$ cat config.mk
export PLATFORM = ihp-sg13g2
export DESIGN_NAME = dz_countdown_scan
export DESIGN_NICKNAME = d
export VERILOG_FILES = /design/src/rtl/dz_countdown_scan.sv
export SDC_FILE = /design/constraint.sdc
export NUM_CORES = 1
export LEC_CHECK = 0
export BUFFER_PORTS_ARGS = -buffer_cell sg13g2_buf_2
export CAP_MARGIN = 20
export CORE_MARGIN = 24
export CORE_UTILIZATION = 55
export DETAILED_ROUTE_END_ITERATION = 8
export PLACE_DENSITY_LB_ADDON = 0.2
export SLEW_MARGIN = 20
export SYNTH_ARGS = -nofsm -noshare
export SYNTH_HDL_FRONTEND = slang
export SYNTH_SLANG_ARGS = --single-unit
$ cat constraint.sdc
create_clock -name clk -period 2.1 [get_ports clk]
set_input_delay 0.105 -clock clk [delete_from_list [all_inputs] [get_ports clk]]
set_output_delay 0.105 -clock clk [all_outputs]
set_load 0.01 [all_outputs]
$ cat src/rtl/dz_countdown_scan.sv
// dz_countdown_scan: single-digit count-down / count-up game timer.
// Drives an 8x8 two-colour dot matrix by row scanning.
// The digit is green normally and red in the warning zone.
// On completion the digit blinks red.
module dz_countdown_scan #(
    parameter int CNT_W     = 4,
    parameter int TICK_DIV  = 1000,
    parameter int SCAN_DIV  = 8,
    parameter int BLINK_DIV = 250,
    parameter int WARN      = 3
) (
    input  logic             clk,
    input  logic             rst,
    input  logic             cst,
    input  logic             pause,
    input  logic             up_mode,
    input  logic [CNT_W-1:0] num,
    input  logic             dzst,
    output logic [7:0]       row,
    output logic [7:0]       colg,
    output logic [7:0]       colr,
    output logic             done,
    output logic [CNT_W-1:0] cnt_val
);

    localparam int TICK_W  = (TICK_DIV  > 1) ? $clog2(TICK_DIV)  : 1;
    localparam int SCAN_W  = (SCAN_DIV  > 1) ? $clog2(SCAN_DIV)  : 1;
    localparam int BLINK_W = (BLINK_DIV > 1) ? $clog2(BLINK_DIV) : 1;

    localparam logic [CNT_W-1:0]   MAX_DIGIT  = CNT_W'(9);
    localparam logic [CNT_W-1:0]   WARN_V     = CNT_W'(WARN);
    localparam logic [TICK_W-1:0]  TICK_LAST  = TICK_W'(TICK_DIV - 1);
    localparam logic [SCAN_W-1:0]  SCAN_LAST  = SCAN_W'(SCAN_DIV - 1);
    localparam logic [BLINK_W-1:0] BLINK_LAST = BLINK_W'(BLINK_DIV - 1);

    typedef enum logic [1:0] {
        ST_IDLE,
        ST_RUN,
        ST_PAUSE,
        ST_DONE
    } state_t;

    state_t               state;
    logic [CNT_W-1:0]     num_l;
    logic                 mode_up;
    logic [TICK_W-1:0]    tick_cnt;
    logic [SCAN_W-1:0]    scan_cnt;
    logic [2:0]           scan_idx;
    logic [BLINK_W-1:0]   blink_cnt;
    logic                 blink_on;
    logic                 cst_prev;

    logic                 cst_edge;
    logic [CNT_W-1:0]     num_clamp;
    logic [CNT_W-1:0]     load_val;
    logic [CNT_W-1:0]     target;
    logic                 at_target;
    logic                 tick_due;
    logic [CNT_W-1:0]     step_val;
    logic [CNT_W-1:0]     remaining;
    logic                 warn_zone;
    logic [CNT_W-1:0]     disp_digit;
    logic [7:0]           glyph;
    logic [7:0]           row_nxt;
    logic [7:0]           colg_nxt;
    logic [7:0]           colr_nxt;

    // Glyph rows for digits 0-9; row 0 is the top byte, bit7 is the leftmost column.
    function automatic logic [7:0] font_row(input logic [3:0] d, input logic [2:0] r);
        logic [63:0] g;
        case (d)
            4'd0:    g = 64'h3C66_6666_6666_3C00;
            4'd1:    g = 64'h1838_1818_1818_3C00;
            4'd2:    g = 64'h3C66_060C_1830_7E00;
            4'd3:    g = 64'h3C66_061C_0666_3C00;
            4'd4:    g = 64'h0C1C_2C4C_7E0C_0C00;
            4'd5:    g = 64'h7E60_7C06_0666_3C00;
            4'd6:    g = 64'h3C60_607C_6666_3C00;
            4'd7:    g = 64'h7E06_0C18_3030_3000;
            4'd8:    g = 64'h3C66_663C_6666_3C00;
            4'd9:    g = 64'h3C66_663E_060C_3800;
            default: g = 64'h0;
        endcase
        return g[63 - 8*r -: 8];
    endfunction

    // Decode start edge, clamp, counting targets and colour choice from the registered state.
    always_comb begin
        cst_edge   = cst & ~cst_prev;
        num_clamp  = (num > MAX_DIGIT) ? MAX_DIGIT : num;
        load_val   = up_mode ? '0 : num_clamp;
        target     = mode_up ? num_l : '0;
        at_target  = (cnt_val == target);
        tick_due   = (tick_cnt == TICK_LAST);
        step_val   = mode_up ? (cnt_val + CNT_W'(1)) : (cnt_val - CNT_W'(1));
        remaining  = mode_up ? (num_l - cnt_val) : cnt_val;
        warn_zone  = (remaining <= WARN_V);
        disp_digit = (state == ST_IDLE) ? num_clamp : cnt_val;
        glyph      = font_row(4'(disp_digit), scan_idx);
    end

    // Next row/column values; the row and its column data come from the same scan index.
    always_comb begin
        row_nxt  = 8'hFF;
        colg_nxt = 8'h00;
        colr_nxt = 8'h00;
        if (dzst) begin
            row_nxt = ~(8'b1 << scan_idx);
            case (state)
                ST_DONE: colr_nxt = blink_on ? glyph : 8'h00;
                ST_RUN, ST_PAUSE: begin
                    if (warn_zone) colr_nxt = glyph;
                    else           colg_nxt = glyph;
                end
                default: colg_nxt = glyph;
            endcase
        end
    end

    // Remember the previous start input so a held level only triggers once.
    always_ff @(posedge clk or negedge rst) begin
        if (!rst) cst_prev <= 1'b0;
        else      cst_prev <= cst;
    end

    // Free-running row scan, independent of the game state.
    always_ff @(posedge clk or negedge rst) begin
        if (!rst) begin
            scan_cnt <= '0;
            scan_idx <= 3'd0;
        end else if (scan_cnt == SCAN_LAST) begin
            scan_cnt <= '0;
            scan_idx <= scan_idx + 3'd1;
        end else begin
            scan_cnt <= scan_cnt + SCAN_W'(1);
        end
    end

    // Game FSM: a start edge always reloads; otherwise count, pause, or blink when done.
    always_ff @(posedge clk or negedge rst) begin
        if (!rst) begin
            state     <= ST_IDLE;
            cnt_val   <= '0;
            num_l     <= '0;
            mode_up   <= 1'b0;
            tick_cnt  <= '0;
            blink_cnt <= '0;
            blink_on  <= 1'b0;
            done      <= 1'b0;
        end else if (cst_edge) begin
            state    <= pause ? ST_PAUSE : ST_RUN;
            cnt_val  <= load_val;
            num_l    <= num_clamp;
            mode_up  <= up_mode;
            tick_cnt <= '0;
            done     <= 1'b0;
        end else begin
            case (state)
                ST_RUN, ST_PAUSE: begin
                    if (pause) begin
                        state <= ST_PAUSE;
                    end else if (at_target) begin
                        state     <= ST_DONE;
                        done      <= 1'b1;
                        blink_cnt <= '0;
                        blink_on  <= 1'b1;
                    end else begin
                        state <= ST_RUN;
                        if (tick_due) begin
                            tick_cnt <= '0;
                            cnt_val  <= step_val;
                            if (step_val == target) begin
                                state     <= ST_DONE;
                                done      <= 1'b1;
                                blink_cnt <= '0;
                                blink_on  <= 1'b1;
                            end
                        end else begin
                            tick_cnt <= tick_cnt + TICK_W'(1);
                        end
                    end
                end
                ST_DONE: begin
                    if (blink_cnt == BLINK_LAST) begin
                        blink_cnt <= '0;
                        blink_on  <= ~blink_on;
                    end else begin
                        blink_cnt <= blink_cnt + BLINK_W'(1);
                    end
                end
                default: begin
                    state <= ST_IDLE;
                end
            endcase
        end
    end

    // Registered matrix drive.
    always_ff @(posedge clk or negedge rst) begin
        if (!rst) begin
            row  <= 8'hFF;
            colg <= 8'h00;
            colr <= 8'h00;
        end else begin
            row  <= row_nxt;
            colg <= colg_nxt;
            colr <= colr_nxt;
        end
    end

endmodule
==> results_dict.tcl, run 1 <==
set metrics [dict create \
    endpoint_kind "register" \
    relSlewSlack 0.869 \
    grt_use_metal3 0.116 \
    synthesis.area_sq_um 7140 \
    postSynthAreaPerCell_sq_um 14.0 \
    cts-buffers-inserted 17 \
    coreArea_sq_um 12500 \
    busiest_layer "Metal2" \
    grt_pass1_wl_mm 23.5 \
    fin_skew_ns 0.00382 \
    overflow 0 \
    seqCellArea_sq_um 2840 \
    cts_tree "built" \
    place_ws_ns 0.385 \
    outcome "finished with violations" \
    yosys_warnings 1 \
    worst_ir_drop_vdd_uv 6160 \
    tns_ns 0 \
    timing.final.crit_share 0.848 \
    ant_nets 0 \
    drive_gt1_frac 0.109 \
    ios 39 \
    firstDrtPassIters 4 \
    rr_worst_depth 9 \
    rsz0062_at_grt "false" \
    use_metal4 0.000172 \
    n_tap_cell 0 \
    yosysSeqAreaShare 0.398 \
    cpMostUsedCell "a21o_1" \
    layout_common_cells "dfrbpq_1 (58), nor2_1 (54), o21ai_1 (54), nand2_1 (42), buf_1 (41)" \
    leakagePower_nw 324 \
    crit_family "compound AO/OA/AOI/OAI gates" \
    synth_cell_types 37 \
    h-tree-depth 4 \
    finalNetCount 584 \
    p_sw_mw 0.832 \
    slowest_delay_ns 0.24 \
    clk_pin_slew_ns 0.03 \
    via_per_inst 6.57 \
    hpwl_mm 10.6 \
    fmaxAchievable_mhz 561 \
    start_kind "register" \
    wl_metal2_mm 7.25 \
    routabilityCongestion 0.510 \
    power_frac_clock 0.275 \
    hold-worst-slack_ns 0.0379 \
    cp.arrival_ns 2.00 \
    clkLatencyLatePin_ns 0.33 \
    comb_power_share 0.209 \
    cap_violations 0 \
    num-fill-cells 675 \
    rows 29 \
    clock_sinks 58 \
    cts_root_buf "buf_4" \
    dr_wl_metal3_mm 6.24 \
    crit_slowest_cell "dfrbpq_1" \
    wl_per_cell_microns 24.5 \
    die_y_microns 162 \
    wl_metal4_microns 628 \
    violations "fanout limit" \
    path_cells "buf_1 -> nand2_1 -> o21ai_1 -> xnor2_1 -> a21o_1 -> nand3_1 -> a21o_1 -> o21ai_1 -> a21o_1" \
    grt_pass1_vias 3775 \
    cp.required_ns 2.32 \
    ys.flop_type "dfrbpq_1" \
    slew_viol_final 0 \
    setup_viol 0 \
    drtIter0Drc 407 \
    vias 3796 \
    p_per_area_nw_per_um2 425 \
    grt_max_degree 17 \
    hold_path_depth 3 \
    area_delta_synth_final_pct 10.4 \
    clock_path_buffers 2 \
    drc 0 \
    initial_utilization 0.572 \
    cp_max_fo 8 \
    grt_usage 0.0768 \
    multi_input_area_sq_um 3680 \
    p_sw_frac 0.249 \
    syn_inst 509 \
    metal2_usage 0.200 \
    pwr-share-seq 0.516 \
    crit_buf_inv 1 \
    worst_pin_slew_ns 0.329 \
    antenna_cells 0 \
    intPower_mw 2.52 \
    utilization 0.632 \
    holdCritPathClass "primary input to register" \
    min_period_ns 1.78 \
    worstSetupPathType "register to register" \
    routed_wl_mm 14.1 \
    dieArea_sq_um 26200 \
    antenna_found_initial 0 \
    io_buffers 34 \
    cp.depth 9 \
    synth_seq_cells 58 \
    die_w_microns 162 \
    drv_fanout 1 \
    mostFrequentLayoutCell "dfrbpq_1" \
    setup_slack_ns 0.318 \
    finalHoldViolCount 0 \
]
## final timing paths
check	startpoint	end	slack, ns
worst max-delay path	cnt_val[0]	blink_cnt[1]	0.32
worst min-delay path	num[0]	num_l[0]	0.04
worst max register to register	cnt_val[0]	blink_cnt[1]	0.32
worst min register to register	scan_cnt[1]	scan_cnt[1]	0.28
max in group asynchronous	rst	num_l[3]	1.61
min in group asynchronous	rst	row[7]	0.17
## cell type report
class	count	area share
Tie cell	4	0.00368
Clock inverter	6	0.00415
Timing Repair Buffer	83	0.0926
Multi-Input combinational cell	378	0.467
Sequential cell	58	0.361
Inverter	32	0.0223
Clock buffer	17	0.0497
## synth_stat cells (10+ instances only)
cell type   n  area share
o21ai_1    54       0.069
and2_1     16       0.020
buf_2      17       0.022
nor3_1     24       0.031
a21oi_1    27       0.034
buf_1      13       0.013
nor2_1     54       0.055
nor4_1     12       0.018
inv_1      31       0.024
nand3_1    24       0.031
dfrbpq_1   58        0.40
a22oi_1    10       0.015
a21o_1     15       0.027
nand2b_1   13       0.017
xor2_1     12       0.024
nor2b_1    13       0.017
nand2_1    42       0.043
xnor2_1    11       0.022
## sequential cells by signal, summed over array words and instances (netlist names)
signal,flops
mode_up,1
row,8
cst_prev,1
cnt_val,4
blink_on,1
blink_cnt,8
colr,6
done,1
num_l,4
state,2
tick_cnt,10
scan_idx,3
scan_cnt,3
colg,6
## stage by stage
step,cells,total power [mW],instance area [sq um]
finish,578,3.35,7880
global route,578,3.50,7880
CTS,578,3.35,7880
detailed placement,548,2.42,7340
global placement,548,2.40,7340
floorplan,512,2.26,7160
## power by group through the flow
stage | sequential [mW] | combinational, mW | clock, mW
after global routing | 1.74 | 0.772 | 0.988
after floorplan | 1.73 | 0.527 | 0
after CTS | 1.73 | 0.691 | 0.934
after global placement | 1.74 | 0.667 | 0
final | 1.73 | 0.698 | 0.921
after detailed placement | 1.74 | 0.679 | 0
## tightest hold or removal path, stage by stage
cell	delay [ns]
buf_2	0.06
nor2b_2	0.05
o21ai_1	0.10
## cells by family after synthesis
| group | after synthesis | synth area share |
|---|---|---|
| flops | 58 | 0.398 |
| xor+xnor | 23 | 0.0468 |
| simple gates | 232 | 0.285 |
| other cells | 1 | 0.00102 |
| mux | 8 | 0.0206 |
| compound gates | 115 | 0.163 |
| buf+inv | 72 | 0.0854 |
## metal layers
metal | vias to the layer above | share of wire
Metal4 | 2 | 0.044
Metal5 | - | 0.0014
Metal3 | 126 | 0.44
Metal1 | 1906 | -
Metal2 | 1762 | 0.51
## timing repair
item	CTS	global route
setup buffers	0	0
endpoints found under the setup margin	0	0
resized for setup	0	0
hold endpoints to repair	17	0
hold buffers	7	0
No activity file was read; power rests on OpenSTA's default activity.
==> run 2, diff against run 1 <==
--- a/config.mk
+++ b/config.mk
@@ -5,10 +5,11 @@
 export SDC_FILE = /design/constraint.sdc
 export NUM_CORES = 1
 export LEC_CHECK = 0
+export ABC_AREA = 1
 export BUFFER_PORTS_ARGS = -buffer_cell sg13g2_buf_2
 export CAP_MARGIN = 20
 export CORE_MARGIN = 24
-export CORE_UTILIZATION = 55
+export CORE_UTILIZATION = 54
 export DETAILED_ROUTE_END_ITERATION = 8
 export PLACE_DENSITY_LB_ADDON = 0.2
 export SLEW_MARGIN = 20
==> constraint.sdc (replaced) <==
create_clock -name clk -period 1.6 [get_ports clk]
set_input_delay 0.08 -clock clk [delete_from_list [all_inputs] [get_ports clk]]
set_output_delay 0.08 -clock clk [all_outputs]
set_load 0.01 [all_outputs]
==> run 2 against run 1 <==
Against the previous run:
- synthesized area is 11% lower
- worst setup slack worse by 0.18 ns
- the run still ends with fanout limit unresolved
- core utilization is 0.83 points higher
- global-route usage is 0.92 points lower
- sequential share of layout area is 2.6 points higher
- critical path type unchanged
==> results_dict.tcl, run 2 <==
set metrics [dict create \
    vias 3267 \
    via_per_inst 5.83 \
    critPathCapture "colg[4]" \
    cts-buffers-inserted 17 \
    rr_worst_depth 12 \
    syn_inst 476 \
    area_delta_synth_final_pct 15.4 \
    fin_area_sq_um 7350 \
    place_area_sq_um 6740 \
    largest_reg_flops 10 \
    synth_top_area_frac 0.446 \
    slew_viol_final 0 \
    dieArea_sq_um 24500 \
    start_kind "register" \
    regMostFlops "tick_cnt" \
    leakagePower_nw 295 \
    h-tree-depth 4 \
    clock_path_buffers 2 \
    rows 28 \
    yosys_warnings 1 \
    ys.flop_type "dfrbpq_1" \
    ant_nets 0 \
    drv_fanout 1 \
    grt_pass1_vias 3135 \
    cp.arrival_ns 1.67 \
    utilization 0.640 \
    hold_start "num[1]" \
    clk_pin_slew_ns 0.03 \
    drive_gt1_frac 0.179 \
    finalNetCount 566 \
    relSlewSlack 0.894 \
    yosysSeqAreaShare 0.446 \
    fmaxAchievable_mhz 684 \
    p_per_area_nw_per_um2 787 \
    die_y_microns 157 \
    antenna_found_initial 0 \
    grt_pass1_wl_mm 18.7 \
    cts_root_buf "buf_4" \
    firstDrtPassIters 5 \
    cts_tree "built" \
    worstSetupPathType "register to register" \
    routed_wl_mm 11.7 \
    io_buffers 34 \
    r2r_start "state[1]" \
    cp_max_fo 7 \
    clock_sinks 58 \
    violations "fanout limit" \
    layout_common_cells "nand2_1 (76), nor2_1 (76), inv_1 (65), dfrbpq_1 (56), buf_2 (38)" \
    ios 39 \
    synthesis.area_sq_um 6370 \
    synth.top_cells.by_count "nand2_1 (80), nor2_1 (77), inv_1 (61), dfrbpq_1 (58), o21ai_1 (33)" \
    drc 0 \
    endpoint_kind "register" \
    finalHoldViolCount 0 \
    tns_ns 0 \
    seqCellArea_sq_um 2840 \
    reg_top3 "tick_cnt (10), blink_cnt (8), row (8)" \
    startpoint "state[1]" \
    synth_seq_cells 58 \
    wl_per_cell_microns 20.8 \
    synth_cell_types 30 \
    outcome "finished with violations" \
    r2r_setup_slack_ns 0.14 \
    r2r_end "colg[4]" \
    synth_most_common_cell "nand2_1" \
    setup_viol 0 \
    hpwl_mm 9.18 \
    clkLatencyLatePin_ns 0.33 \
    synth.area.top_cells "dfrbpq_1 (45%), nand2_1 (9.1%), nor2_1 (8.8%)" \
    yosys.area.top_type "dfrbpq_1" \
    num-fill-cells 612 \
    coreArea_sq_um 11500 \
    min_period_ns 1.46 \
    postSynthAreaPerCell_sq_um 13.4 \
    timing.final.crit_share 0.914 \
    cap_violations 0 \
    grt_max_degree 17 \
    multi_input_area_sq_um 2980 \
    antenna_cells 0 \
    cp.required_ns 1.81 \
    holdCritPathClass "primary input to register" \
    overflow 0 \
    routabilityCongestion 0.511 \
    worst_pin_slew_ns 0.267 \
    die_w_microns 157 \
    worst_ir_drop_vdd_uv 5900 \
    grt_usage 0.0675 \
    n_tap_cell 0 \
    fin_skew_ns 0.00494 \
    drtIter0Drc 298 \
    initial_utilization 0.555 \
]
==> run 2: cell families (layout without fill, tap and decap cells) <==
group | Yosys count | count (layout) | share of synthesized area
AND/OR/NAND/NOR | 237 | 237 | 0.304
buffers and inverters | 84 | 165 | 0.0875
AO/OA/AOI/OAI | 78 | 78 | 0.119
flip-flops | 58 | 58 | 0.446
XOR/XNOR | 16 | 16 | 0.0365
multiplexers | 2 | 2 | 0.00570
other | 1 | 4 | 0.00114
==> run 2: timing repair <==
item                                    in CTS  in global routing
setup buffers                                0                  5
hold buffers                                 6                  0
hold endpoints to repair                    17                  0
resized for setup                            0                 13
endpoints found under the setup margin       0                 23
==> run 2: metrics by stage <==
| step | total power, mW | setup slack, ns | std cells | hold WS, ns |
|---|---|---|---|---|
| CTS | 5.73 | 0.0410 | 555 | 0.0562 |
| global placement | 4.50 | 0.0794 | 526 | 0.184 |
| finish | 5.78 | 0.138 | 560 | 0.0720 |
| global route | 6.18 | -0.0257 | 560 | 0.0562 |
| floorplan | 3.99 | 0.284 | 479 | 0.112 |
| detailed placement | 4.52 | 0.0491 | 526 | 0.185 |
==> run 2: worst max-delay path, cell delays in order, from the launching register on <==
cell      delay [ns]
dfrbpq_1        0.18
nor2_2          0.16
inv_2           0.08
nand2_2         0.05
o21ai_1         0.13
inv_2           0.08
nand2_2         0.09
inv_2           0.07
nand2_1         0.11
a21oi_1         0.14
nand3_1         0.11
o21ai_1         0.07
nor2_1          0.07
==> run 2: worst min path at each step <==
stage	to	cells past startpoint
5_1_grt	num_l[0]	3
3_3_place_gp	cst_prev	1
4_1_cts	num_l[1]	4
2_1_floorplan	cst_prev	0
6_report	num_l[1]	4
3_5_place_dp	cst_prev	1
==> run 2: final cells by class <==
cell class,count,area share
clock buffers,17,0.0533
clock inverters,6,0.00444
inverters,69,0.0536
multi-input cells,333,0.406
flip-flops and latches,58,0.387
tie cells,4,0.00395
repair buffers,73,0.0919
==> run 2: per-layer routing <==
layer | track usage | share of wire | up-vias | routed length, microns
Metal1 | - | - | 1727 | -
Metal2 | 0.170 | 0.52 | 1424 | 6090
Metal3 | 0.106 | 0.43 | 114 | 5040
Metal4 | 0.00150 | 0.045 | 2 | 523
Metal5 | 0 | 0.0015 | - | 18
==> run 2: power breakdown <==
group	switching [mW]	total [mW]	internal (mW)
Clock	0.417	1.18	0.763
Combinational	1.39	2.15	0.766
Sequential	0.133	2.45	2.32
==> run 3, diff against run 2 <==
--- a/config.mk
+++ b/config.mk
@@ -8,7 +8,7 @@
 export ABC_AREA = 1
 export BUFFER_PORTS_ARGS = -buffer_cell sg13g2_buf_2
 export CAP_MARGIN = 20
-export CORE_MARGIN = 24
+export CORE_MARGIN = 20
 export CORE_UTILIZATION = 54
 export DETAILED_ROUTE_END_ITERATION = 8
 export PLACE_DENSITY_LB_ADDON = 0.2
==> run 3 against run 2 <==
Against the previous run:
- critical path type unchanged
- register-to-register slack got worse by 0.03 ns
- global-route usage increased by 0.66 points
- worst setup slack got worse by 0.026 ns
- the run still ends with fanout limit unresolved
- non-clock buffer count decreased by 1
- cell area decreased by 0.40%
- final cell count decreased by 0.18%
==> results_dict.tcl, run 3 (same netlist as run 2, synthesis figures left out) <==
set metrics [dict create \
    outcome "finished with violations" \
    violations "fanout limit" \
    r2r_setup_slack_ns 0.11 \
    fmaxAchievable_mhz 672 \
    h-tree-depth 4 \
    wl_metal2_mm 6.24 \
    place_ws_ns 0.0686 \
    n_tap_cell 0 \
    p_per_area_nw_per_um2 794 \
    worst_pin_slew_ns 0.304 \
    ant_nets 0 \
    ios 39 \
    startpoint "state[0]" \
    endpoint_kind "register" \
    hold_start "pause" \
    dieArea_sq_um 22100 \
    setup_viol 0 \
    antenna_found_initial 0 \
    worstSetupPathType "register to register" \
    wl_metal4_microns 469 \
    r2r_end "colg[6]" \
    hold-worst-slack_ns 0.0113 \
    multi_input_area_sq_um 2970 \
    slowest_delay_ns 0.18 \
    r2r_start "state[0]" \
    io_buffers 34 \
    via_per_inst 5.88 \
    grt_usage 0.0741 \
    grt_pass1_vias 3199 \
    vias 3285 \
    clock_path_buffers 2 \
    layout_common_cells "nand2_1 (79), nor2_1 (75), inv_1 (66), dfrbpq_1 (55), buf_2 (39)" \
    start_kind "register" \
    top_layer_used "Metal4" \
    regMostFlops "tick_cnt" \
    antenna_cells 0 \
    relSlewSlack 0.879 \
    drv_fanout 1 \
    mostFrequentLayoutCell "nand2_1" \
    reg_top3 "tick_cnt (10), blink_cnt (8), row (8)" \
    num-fill-cells 611 \
    cap_violations 0 \
    hpwl_mm 9.16 \
    largest_reg_flops 10 \
    firstDrtPassIters 4 \
    dr_wl_metal3_mm 5.00 \
    hold_path_depth 3 \
    cp.required_ns 1.80 \
    initial_utilization 0.557 \
    rows 28 \
    seqCellArea_sq_um 2850 \
    finalHoldViolCount 0 \
    utilization 0.640 \
    die_y_microns 149 \
    cts_tree "built" \
    clkLatencyLatePin_ns 0.33 \
    min_period_ns 1.49 \
    cts_root_buf "buf_4" \
    finalNetCount 565 \
    timing.final.crit_share 0.930 \
    path_cells "nor2_2 -> nand2_2 -> o21ai_1 -> inv_2 -> buf_1 -> nor2_1 -> nand4_1 -> nand3_1 -> a21oi_2 -> o21ai_1 -> nand2_1 -> nor2_1" \
    worst_ir_drop_vdd_uv 9890 \
    grt_pass1_wl_mm 18.6 \
    overflow 0 \
    clock_sinks 58 \
    wl_per_cell_microns 21.0 \
    slew_viol_final 0 \
    leakagePower_nw 292 \
    cp_max_fo 8 \
    cp.arrival_ns 1.69 \
    drtIter0Drc 199 \
    rr_worst_depth 12 \
    area_delta_synth_final_pct 14.9 \
    min_to "state[0]" \
    grt_max_degree 17 \
    drc 0 \
    clk_pin_slew_ns 0.03 \
    cts-buffers-inserted 17 \
    die_w_microns 149 \
    crit_slowest_cell "dfrbpq_1" \
    routed_wl_mm 11.7 \
    fin_skew_ns 0.00862 \
    coreArea_sq_um 11400 \
    routabilityCongestion 0.504 \
    tns_ns 0 \
    setup_slack_ns 0.112 \
    holdCritPathClass "primary input to register" \
    drive_gt1_frac 0.175 \
]
==> run 3: cell count changes in the layout (fill, tap and decap cells not counted), moves of 2 or more <==
cell / change
nand2_1: +3
nand2_2: -3
buf_4: -2
dlygate4sd3_1: -2
==> run 3: where the power goes <==
part           total, mW  internal (mW)  switching [mW]
Combinational       2.18          0.758            1.42
Sequential          2.45           2.32           0.129
Clock               1.19          0.762           0.423
==> run 3: area by class of cell <==
cell class	count	share of cell area
flip-flops and latches	58	0.389
clock inverters	6	0.00446
inverters	69	0.0535
tie cells	4	0.00397
multi-input cells	333	0.406
clock buffers	17	0.0535
repair buffers	72	0.0892
==> run 3: critical path, delay by kind of cell, from the launching register on <==
kind	cells	cell delay (ns)
AND/OR/NAND/NOR	7	0.80
AO/OA/AOI/OAI	3	0.16
buffers and inverters	2	0.20
flip-flops	1	0.18
==> run 3: through the flow <==
step / total power, mW / instances / instance area [sq um]
after floorplan: 3.99 / 479 / 6390
after global placement: 4.50 / 527 / 6760
after detailed placement: 4.54 / 527 / 6760
after CTS: 5.75 / 554 / 7250
after global routing: 6.14 / 559 / 7320
final: 5.81 / 559 / 7320
==> run 3: per-layer routing <==
metal,track usage,vias to the layer above
Metal5,0,-
Metal4,0,0
Metal3,0.116,106
Metal2,0.189,1455
Metal1,-,1724
==> run 3: worst max-delay path by stage <==
| stage | endpoint | slack (ns) | cells after the start |
|---|---|---|---|
| final | colg[6] | 0.11 | 12 |
| after global routing | colg[1] | -0.006 | 12 |
| after CTS | cnt_val[3] | 0.07 | 12 |
| after detailed placement | cnt_val[3] | 0.07 | 12 |
| after global placement | cnt_val[2] | 0.11 | 12 |
| after floorplan | blink_cnt[3] | 0.28 | 14 |
==> run 3: what timing repair did <==
action | CTS | global route
hold buffers | 4 | 0
setup endpoints to repair | 0 | 20
setup buffers | 0 | 5
gates resized for setup | 0 | 10
hold endpoints to repair | 11 | 0
